==> src/rtl/squeeze_stream_if.sv <==
// Squeeze-stage bundle: control from the host, state/permutation handshake
// with the Keccak core, and the valid/ready digest output stream.
//   start, out_len      host -> squeeze : begin squeeze, digest length in bytes
//   state_out           core -> squeeze : 1600-bit state, byte j at [8j+7:8j]
//   perm_done/perm_req  core <-> squeeze: permutation finished / request another
//   out_data/keep/last  squeeze -> sink : output word, MSB-first byte mask, last flag
//   out_valid/out_ready squeeze <-> sink: stream handshake
//   busy, done          squeeze -> host : activity flag, completion pulse
interface squeeze_stream_if #(
    parameter int OUT_W = 64,
    parameter int LEN_W = 16
);
    logic                 start;
    logic [LEN_W-1:0]     out_len;
    logic [1599:0]        state_out;
    logic                 perm_done;
    logic                 perm_req;
    logic [OUT_W-1:0]     out_data;
    logic [OUT_W/8-1:0]   out_keep;
    logic                 out_valid;
    logic                 out_ready;
    logic                 out_last;
    logic                 busy;
    logic                 done;

    // Squeeze stage side
    modport master (
        input  start, out_len, state_out, perm_done, out_ready,
        output perm_req, out_data, out_keep, out_valid, out_last, busy, done
    );

    // Host / core / sink side
    modport slave (
        output start, out_len, state_out, perm_done, out_ready,
        input  perm_req, out_data, out_keep, out_valid, out_last, busy, done
    );
endinterface

==> src/rtl/squeeze_stream.sv <==
// Keccak squeeze stage. Streams an out_len-byte digest from the rate part of
// the permutation state as OUT_W-bit words, requesting further permutations
// when the digest is longer than one rate block.
// Ports:
//   clk    rising-edge clock
//   rst_n  asynchronous active-low reset
//   s      squeeze_stream_if.master (start/out_len, state_out, perm_done/perm_req,
//          out_data/out_keep/out_valid/out_ready/out_last, busy, done)
module squeeze_stream #(
    parameter int RATE_BITS = 1088,
    parameter int OUT_W     = 64,
    parameter int LEN_W     = 16
) (
    input  logic             clk,
    input  logic             rst_n,
    squeeze_stream_if.master s
);
    localparam int B     = OUT_W / 8;
    localparam int WORDS = RATE_BITS / OUT_W;
    localparam int WP_W  = (WORDS > 1) ? $clog2(WORDS) : 1;

    typedef enum logic [1:0] {IDLE, EMIT, PERM_WAIT, FINISH} state_t;

    state_t                st;
    logic [RATE_BITS-1:0]  buf_q;
    logic [LEN_W-1:0]      rem;
    logic [WP_W-1:0]       wp;
    logic                  perm_req_q;
    logic [OUT_W-1:0]      out_data_q;
    logic [B-1:0]          out_keep_q;
    logic                  out_valid_q;
    logic                  out_last_q;
    logic                  busy_q;
    logic                  done_q;

    logic [LEN_W-1:0]      rem_next;
    logic [RATE_BITS-1:0]  buf_shift;
    logic                  unused_state_hi;

    // State bytes above the rate never leave this block.
    assign unused_state_hi = ^s.state_out[1599:RATE_BITS];

    // Byte k of the raw slice goes to the k-th byte from the top; bytes past
    // the remaining length are forced to zero.
    function automatic logic [OUT_W-1:0] pack_word(input logic [OUT_W-1:0] raw,
                                                   input logic [LEN_W-1:0] n);
        pack_word = '0;
        for (int k = 0; k < B; k++) begin
            if (LEN_W'(k) < n)
                pack_word[OUT_W-1-8*k -: 8] = raw[8*k +: 8];
        end
    endfunction

    function automatic logic [B-1:0] keep_mask(input logic [LEN_W-1:0] n);
        keep_mask = '0;
        for (int k = 0; k < B; k++) begin
            if (LEN_W'(k) < n)
                keep_mask[B-1-k] = 1'b1;
        end
    endfunction

    // The buffer is consumed from its low end, so the next word is always in
    // the bottom OUT_W bits after a shift; wp only tracks rate exhaustion.
    always_comb begin
        rem_next  = (rem <= LEN_W'(B)) ? '0 : rem - LEN_W'(B);
        buf_shift = buf_q >> OUT_W;
    end

    always_ff @(posedge clk or negedge rst_n) begin
        if (!rst_n) begin
            st          <= IDLE;
            buf_q       <= '0;
            rem         <= '0;
            wp          <= '0;
            perm_req_q  <= 1'b0;
            out_data_q  <= '0;
            out_keep_q  <= '0;
            out_valid_q <= 1'b0;
            out_last_q  <= 1'b0;
            busy_q      <= 1'b0;
            done_q      <= 1'b0;
        end else begin
            done_q     <= 1'b0;
            perm_req_q <= 1'b0;
            case (st)
                IDLE: begin
                    if (s.start) begin
                        rem    <= s.out_len;
                        buf_q  <= s.state_out[RATE_BITS-1:0];
                        wp     <= '0;
                        busy_q <= 1'b1;
                        if (s.out_len == '0) begin
                            st <= FINISH;
                        end else begin
                            st          <= EMIT;
                            out_valid_q <= 1'b1;
                            out_data_q  <= pack_word(s.state_out[OUT_W-1:0], s.out_len);
                            out_keep_q  <= keep_mask(s.out_len);
                            out_last_q  <= (s.out_len <= LEN_W'(B));
                        end
                    end
                end
                EMIT: begin
                    if (s.out_ready) begin
                        rem   <= rem_next;
                        buf_q <= buf_shift;
                        wp    <= wp + WP_W'(1);
                        if (rem_next == '0 || wp == WP_W'(WORDS - 1)) begin
                            out_valid_q <= 1'b0;
                            out_data_q  <= '0;
                            out_keep_q  <= '0;
                            out_last_q  <= 1'b0;
                            if (rem_next == '0) begin
                                st <= FINISH;
                            end else begin
                                st         <= PERM_WAIT;
                                perm_req_q <= 1'b1;
                            end
                        end else begin
                            out_data_q <= pack_word(buf_shift[OUT_W-1:0], rem_next);
                            out_keep_q <= keep_mask(rem_next);
                            out_last_q <= (rem_next <= LEN_W'(B));
                        end
                    end
                end
                PERM_WAIT: begin
                    if (s.perm_done) begin
                        buf_q       <= s.state_out[RATE_BITS-1:0];
                        wp          <= '0;
                        st          <= EMIT;
                        out_valid_q <= 1'b1;
                        out_data_q  <= pack_word(s.state_out[OUT_W-1:0], rem);
                        out_keep_q  <= keep_mask(rem);
                        out_last_q  <= (rem <= LEN_W'(B));
                    end
                end
                FINISH: begin
                    // done rises together with the return to IDLE
                    done_q <= 1'b1;
                    busy_q <= 1'b0;
                    st     <= IDLE;
                end
                default: st <= IDLE;
            endcase
        end
    end

    assign s.perm_req  = perm_req_q;
    assign s.out_data  = out_data_q;
    assign s.out_keep  = out_keep_q;
    assign s.out_valid = out_valid_q;
    assign s.out_last  = out_last_q;
    assign s.busy      = busy_q;
    assign s.done      = done_q;
endmodule

==> src/flat_wrapper.sv <==
// flat-port wrapper written by rule: the top's interface ports become plain ports
module squeeze_stream_flat 
#(
    parameter int RATE_BITS = 1088,
    parameter int OUT_W     = 64,
    parameter int LEN_W     = 16
)
  (clk, rst_n, s_start, s_out_len, s_state_out, s_perm_done, s_out_ready, s_perm_req, s_out_data, s_out_keep, s_out_valid, s_out_last, s_busy, s_done);
  squeeze_stream_if #(.OUT_W(OUT_W), .LEN_W(LEN_W)) s_i ();
  input  logic clk;
  input  logic rst_n;
  input wire logic [$bits(s_i.start)-1:0] s_start;
  input wire logic [$bits(s_i.out_len)-1:0] s_out_len;
  input wire logic [$bits(s_i.state_out)-1:0] s_state_out;
  input wire logic [$bits(s_i.perm_done)-1:0] s_perm_done;
  input wire logic [$bits(s_i.out_ready)-1:0] s_out_ready;
  output wire logic [$bits(s_i.perm_req)-1:0] s_perm_req;
  output wire logic [$bits(s_i.out_data)-1:0] s_out_data;
  output wire logic [$bits(s_i.out_keep)-1:0] s_out_keep;
  output wire logic [$bits(s_i.out_valid)-1:0] s_out_valid;
  output wire logic [$bits(s_i.out_last)-1:0] s_out_last;
  output wire logic [$bits(s_i.busy)-1:0] s_busy;
  output wire logic [$bits(s_i.done)-1:0] s_done;
  assign s_i.start = s_start;
  assign s_i.out_len = s_out_len;
  assign s_i.state_out = s_state_out;
  assign s_i.perm_done = s_perm_done;
  assign s_i.out_ready = s_out_ready;
  assign s_perm_req = s_i.perm_req;
  assign s_out_data = s_i.out_data;
  assign s_out_keep = s_i.out_keep;
  assign s_out_valid = s_i.out_valid;
  assign s_out_last = s_i.out_last;
  assign s_busy = s_i.busy;
  assign s_done = s_i.done;
  squeeze_stream #(.RATE_BITS(RATE_BITS), .OUT_W(OUT_W), .LEN_W(LEN_W)) u_core (.clk(clk), .rst_n(rst_n), .s(s_i));
endmodule
==> config.mk <==
export PLATFORM = asap7
export DESIGN_NAME = squeeze_stream_flat
export DESIGN_NICKNAME = d
export VERILOG_FILES = /design/src/rtl/squeeze_stream_if.sv /design/src/rtl/squeeze_stream.sv /design/src/flat_wrapper.sv
export SDC_FILE = /design/constraint.sdc
export NUM_CORES = 2
export LEC_CHECK = 0
export CAP_MARGIN = 20
export CORE_AREA = 1.5 1.5 57.1 57.3
export CORNER = BC
export DETAILED_ROUTE_END_ITERATION = 7
export DIE_AREA = 0 0 58.6 58.8
export DONT_BUFFER_PORTS = 1
export GPL_TIMING_DRIVEN = 0
export PLACE_DENSITY = 0.43
export SETUP_SLACK_MARGIN = 30.0
export SYNTH_ARGS = -nofsm -noshare
export SYNTH_HDL_FRONTEND = slang
export SYNTH_SLANG_ARGS = --single-unit
==> constraint.sdc <==
# times in ps, capacitances in fF
create_clock -name clk -period 685 [get_ports clk]
set_clock_uncertainty 10 [all_clocks]
set_input_delay 68.5 -clock clk [delete_from_list [all_inputs] [get_ports clk]]
set_output_delay 68.5 -clock clk [all_outputs]
set_load 2 [all_outputs]
After elaboration in Yosys (flattened, before gate mapping)
Index checks and enable logic that the tools add are counted.
{"block": "classes", "shifts": 0, "n_reduce_logical": 13, "n_mul": 0, "eq_ne": 9, "div_mod_pow": 0, "n_addsub": 2, "bitwise_logic": 0, "magnitude_cmp": 27, "n_mux": 98}
{"operator": "$mux W1088", "n": 3}
{"operator": "$pmux W1088 S3", "n": 1}
{"operator": "$mux W64", "n": 5}
{"operator": "$mux W8", "n": 29}
{"operator": "$lt A3 B16 Y1 const A", "n": 12}
{"operator": "$pmux W64 S3", "n": 1}
{"operator": "$lt A1 B16 Y1 const A", "n": 6}
{"operator": "$lt A2 B16 Y1 const A", "n": 6}
{"operator": "$le A16 B4 Y1 const B", "n": 3}
{"operator": "$mux W16", "n": 3}
{"operator": "$mux W1", "n": 41}
{"operator": "$logic_not A16 Y1", "n": 2}
{"operator": "$pmux W16 S2", "n": 1}
{"operator": "$pmux W8 S3", "n": 1}
{"operator": "$sub A16 B4 Y16 const B", "n": 1}
{"operator": "$mux W5", "n": 3}
{"operator": "$pmux W5 S3", "n": 1}
{"operator": "$mux W2", "n": 5}
{"operator": "$ne A2 B2 Y1 const B", "n": 4}
{"operator": "$pmux W2 S4", "n": 1}
{"operator": "$reduce_and A4 Y1", "n": 2}
{"operator": "$pmux W1 S3", "n": 2}
{"operator": "$reduce_and A6 Y1", "n": 1}
{"operator": "$add A5 B1 Y5 const B", "n": 1}
{"operator": "12 further kinds", "n": 14}
{"block": "word_totals", "latch_bits": 0, "ramBits": 0, "mem_count": 0, "word_cells": 160, "inputBits": 1621, "mem_bits_ro": 0, "reg_bits": 1188, "output_inout_bits": 77}

Logic depth before layout (Yosys ltp)
{"block": "logic_depth", "ltp_word": 7, "mapped_depth": 9, "mapped_depth_nobuf": 7}

Least setup slack after synthesis
OpenSTA, ideal clock, no wires.
{"block": "synth_path", "path_kind": "in2reg", "from": "input s_out_len[9]", "to": "register u_core.out_keep_q[1], in the netlist u_core.s.out_keep[1]", "t_arrival_ps": 256.8, "cell_stages": 8, "setup_ps": 15.4, "t_required_ps": 659.6, "path_buffers": 2, "path_slack_ps": 402.9, "cell_sequence": "OR4x1 > OR4x1 > OR4x2 > NAND2x2 > BUFx3 > BUFx6f > NOR2x1 > AOI22x1"}
{"block": "synth_via", "elab_chain_len": 5, "elab_cells_between_ends": 8, "classes_between": "order compare: 1; eq/ne: 1; mux: 4; reduce/logical: 2"}
{"element": "start: declaration", "line": "flat_wrapper.sv:13", "source": "input wire logic [$bits(s_i.out_len)-1:0] s_out_len;"}
{"element": "$lt A3 B16 Y1", "line": "squeeze_stream.sv:57", "source": "if (LEN_W'(k) < n)"}
{"element": "$mux W1", "line": "squeeze_stream.sv:57"}
{"element": "$mux W8", "line": "squeeze_stream.sv:92", "source": "if (s.out_len == '0) begin"}
{"element": "$mux W8", "line": "squeeze_stream.sv:87", "source": "if (s.start) begin"}
{"element": "$pmux W8 S3", "line": "squeeze_stream.sv:85", "source": "case (st)"}
{"element": "end signal: assignment", "line": "squeeze_stream.sv:98", "source": "out_keep_q <= keep_mask(s.out_len);"}
{"element": "end signal: assignment", "line": "squeeze_stream.sv:121", "source": "out_keep_q <= keep_mask(rem_next);"}
{"element": "end signal: assignment", "line": "squeeze_stream.sv:133", "source": "out_keep_q <= keep_mask(rem);"}
{"element": "end: declaration", "line": "squeeze_stream.sv:30", "source": "logic [B-1:0] out_keep_q;"}
Several ways; a longest one is shown, not always the timed one. The select of a mux whose other input is x is not followed.
A chain may end at the register's enable or synchronous reset.

==> results.cfg <==
[outcome]
run_status = finished, violations left
violated_checks = max-slew violations

[sta]
worst_slew_margin_rel_pct = -8.72
setup_viol = 0
setup_total_negative_slack_ps = 0
layout_min_cycle_time_ps = 496
finalCritPeriodShare_pct = 72.5
timing_hold_violations_final = 0
hold_slack_ps = 4.43
final-max-slew-violation-count = 25
setup_repair_after_global_routing_missed_its_margin = false
tightestPinTransition_ps = 348
clock.fmax_mhz = 2010

[synth]
share_of_yosys_cell_area_claimed_by_the_top_area_cell_type_pct = 51.7
synth_comb_area_leader = compound AO/OA/AOI/OAI gates
post_synth_num_cell_types = 39
postSynthAreaPerCell_um2 = 0.162
ys.flop_type = DFFASRHQNx1_ASAP7_75t_R
synthesis.instances = 5106
netlist_top_cells_area = DFFASRHQNx1_ASAP7_75t_R (52%), AOI21x1_ASAP7_75t_R (14%), OA211x2_ASAP7_75t_R (14%)
post_synth_instance_area_um2 = 825
netlist.top_cell.by_area = DFFASRHQNx1_ASAP7_75t_R
fraction_of_the_mapped_netlist_area_in_simple_logic_gates_pct = 11.8
synth-seq-area-share_pct = 51.7
synth_fa_ha_area_share_pct = 0
compound_gate_fraction_of_synth_area_pct = 31.0
ys_ff_latch = 1124
yosys.area_share.xor_xnor_pct = 0.175
synth.yosys.warnings = 1
share_of_async_settable_or_async_resettable_flops_after_synthesis_pct = 100

[drt]
detailed_route_via_count = 76500
wl_um = 37600
drt-initial-drc-count = 1996
dr.pass1.iters = 6
final_antenna_net_count = 0
detail_route.wl_per_cell_um = 3.75
vias_per_cell = 7.64
remaining_drc_errors = 0

[critical_path]
endpoint_kind = asynchronous set/reset pin
crit_arrival_ps = 598
regToRegEndpoint = u_core.buf_q[733]
timing.reg2reg.worst_path_depth = 12
critical_path_required_ps = 787
cp_cell_sequence = BUFx2 > BUFx2 > BUFx2 > BUFx24 > BUFx24 > BUFx24 > BUFx24 > BUFx24
timing.critical_path.fanout_max = 161
worst_path_max_stage_delay_ps = 58
crit_path_frequent_cell = BUFx24_ASAP7_75t_R
setup.reg_to_reg.worst_slack_ps = 290
critical_path.reg2reg.startpoint = u_core.st[1]
cp-startpoint = rst_n
cp_startpoint_kind = primary input
critPathSlowestCell = BUFx2_ASAP7_75t_R
cp_top_family = buffers and inverters
timing.critical_path.buf_inv = 8
critical_path_class = primary input to asynchronous set/reset pin

[layout]
ratio_of_cells_with_drive_above_1_in_the_final_layout_pct = 50.0
final_cell_area_um2 = 1160
synthToLayoutAreaGrowth_pct = 40.4
final_cells = 10000
number_of_diodes = 0
fin_nets = 11000

[placed_design]
post-place-cells = 6856
place.gp.congestion = 0.610
dp_hpwl_um = 30100
placement.io_buffers = 0
placed_area_um2 = 895

[floorplan]
pin_count = 1698
std_cell_rows = 206
floorplan.die.width_um = 58.6
die-area_um2 = 3450
initial_core_util_pct = 26.7
die_y_extent_um = 58.8
floorplan.core_area_um2 = 3090

[pwr]
power.leakage_nw = 587
power_frac_clock_pct = 14.6
swShare_pct = 40.1
power.sequential.fraction_pct = 31.6
power.ir.vdd_worst_mv = 3.64
total_switching_power_mw = 7.19
internal_power_mw = 10.8
power.density_cell_area_nw_per_um2 = 15500
combPwrFrac_pct = 53.8

[cts]
clock_tree.htree_level_count = 3
clkSlewWorstSetupHoldPaths_ps = 14
clock_sinks = 1124
cts_inserted_buffers = 74
cts.path.max_buffers = 4
clock_latency_late_sink_ps = 98
cts_tree = done
clk_root_buffer_cell = BUFx16f_ASAP7_75t_R
post_cts_resized = 0

[grt]
grt_first_pass_wirelength_um = 47900
grt.total_usage_pct = 12.3
overflow = 0
via_count_of_the_first_global_routing_pass = 58000
grt_max_degree = 207

[run]
drv_cap = 0

[hold_path]
hold_path_class = primary input to flip-flop
worst_hold_path.endpoint = u_core.buf_q[496]
worst_hold_startpoint = s_state_out[496]
worst_hold_path.num_cells = 4
-- layout by cell type (no fill, tap or decap), types with 63 or more instances in the layout --
master                   count
TIEHIx1_ASAP7_75t_R       1124
DFFASRHQNx1_ASAP7_75t_R   1124
BUFx2_ASAP7_75t_R         3502
NAND2x1_ASAP7_75t_R        970
INVx1_ASAP7_75t_R          202
AO32x1_ASAP7_75t_R          72
AOI21x1_ASAP7_75t_R        978
BUFx24_ASAP7_75t_R          78
AO21x1_ASAP7_75t_R          63
OA211x2_ASAP7_75t_R        970
-- per-layer routing --
metal,vias up,GRT usage (%),routed length (um)
M1,25600,-,-
M2,44000,26.8,13900
M3,6177,22.1,16700
M4,749,9.24,5880
M5,16,2.80,1140
M6,0,0,8
M7,-,0,0
-- state kept, by name (all words and copies together), names as in the netlist --
register and count:
u_core.wp 5, u_core.buf_q 1024, u_core.s.perm_req 1, u_core.s.out_valid 1, u_core.s.done 1, u_core.rem 16, u_core.s.out_data 64, u_core.s.out_last 1
u_core.st 2, u_core.s.out_keep 8, u_core.s.busy 1
-- metrics by stage --
stage          total power, mW  setup WS [ps]  utilization [%]
3_5_place_dp              13.1            319             29.0
3_3_place_gp              13.1           15.1             28.9
2_1_floorplan             11.5            403                -
5_1_grt                   18.5            172             37.5
6_report                  17.9            189             37.5
4_1_cts                   17.1            293             33.5
-- synthesized netlist by cell type (all sizes together) (3+ instances only) --
| cell | n |
|---|---|
| DFFASRHQN | 1124 |
| AOI21 | 978 |
| NAND2 | 972 |
| OA211 | 970 |
| BUF | 478 |
| INV | 202 |
| AO32 | 72 |
| AO21 | 64 |
| NOR2 | 33 |
| AO221 | 28 |
| AO22 | 25 |
| AND2 | 24 |
| AND3 | 20 |
| OA21 | 20 |
| OR3 | 18 |
| AND4 | 11 |
| AOI22 | 10 |
| AO222 | 8 |
| OR2 | 8 |
| OAI21 | 7 |
| OR4 | 7 |
| XNOR2 | 7 |
| AND5 | 5 |
| OA22 | 4 |
| NAND3 | 3 |
-- power by group through the flow --
stage | Clock, mW | Sequential (mW) | Combinational [mW]
after floorplan | 0 | 5.39 | 6.10
final | 2.63 | 5.67 | 9.65
after detailed placement | 0 | 5.74 | 7.38
after global placement | 0 | 5.82 | 7.29
after CTS | 2.65 | 5.68 | 8.81
after global routing | 2.72 | 5.74 | 10.1
-- timing repair --
action	in CTS	in global routing
setup endpoints to repair	0	0
setup buffers	0	0
hold endpoints to repair	1309	796
hold buffers	1398	1629
-- cells by family (layout without fill, tap and decap cells) --
logic type	Yosys count	in the layout
flip-flops	1124	1124
buffers and inverters	680	3843
other	1	1124
AND/OR/NAND/NOR	1101	1101
XOR/XNOR	9	9
AO/OA/AOI/OAI	2191	2191
-- cell type report --
cell class	instances	area, um^2
Fill cell	15600	1930
Sequential cell	1124	426
Multi-Input combinational cell	3301	355
Timing Repair Buffer	3041	227
Tie cell	1124	49.2
Clock buffer	101	36.6
Buffer	478	35.0
Tap cell	620	18.1
Inverter	202	8.84
Clock inverter	21	2.93
-- tightest hold or removal path: cells and delay by family --
family / cells / cell delay [ps]
buffers and inverters: 1 / 14
and+or+nand+nor: 1 / 9
AOI/OAI and AO/OA: 2 / 25
-- worst max path at each step --
stage	slack, ps	depth (start not counted)	to
detailed placement	319	9	u_core.buf_q[741]
floorplan	403	8	u_core.s.out_keep[1]
global route	172	8	u_core.buf_q[1019]
CTS	293	12	u_core.buf_q[723]
global placement	15	0	u_core.buf_q[1026]
finish	189	8	u_core.buf_q[969]
No activity file was read; power rests on OpenSTA's default activity.
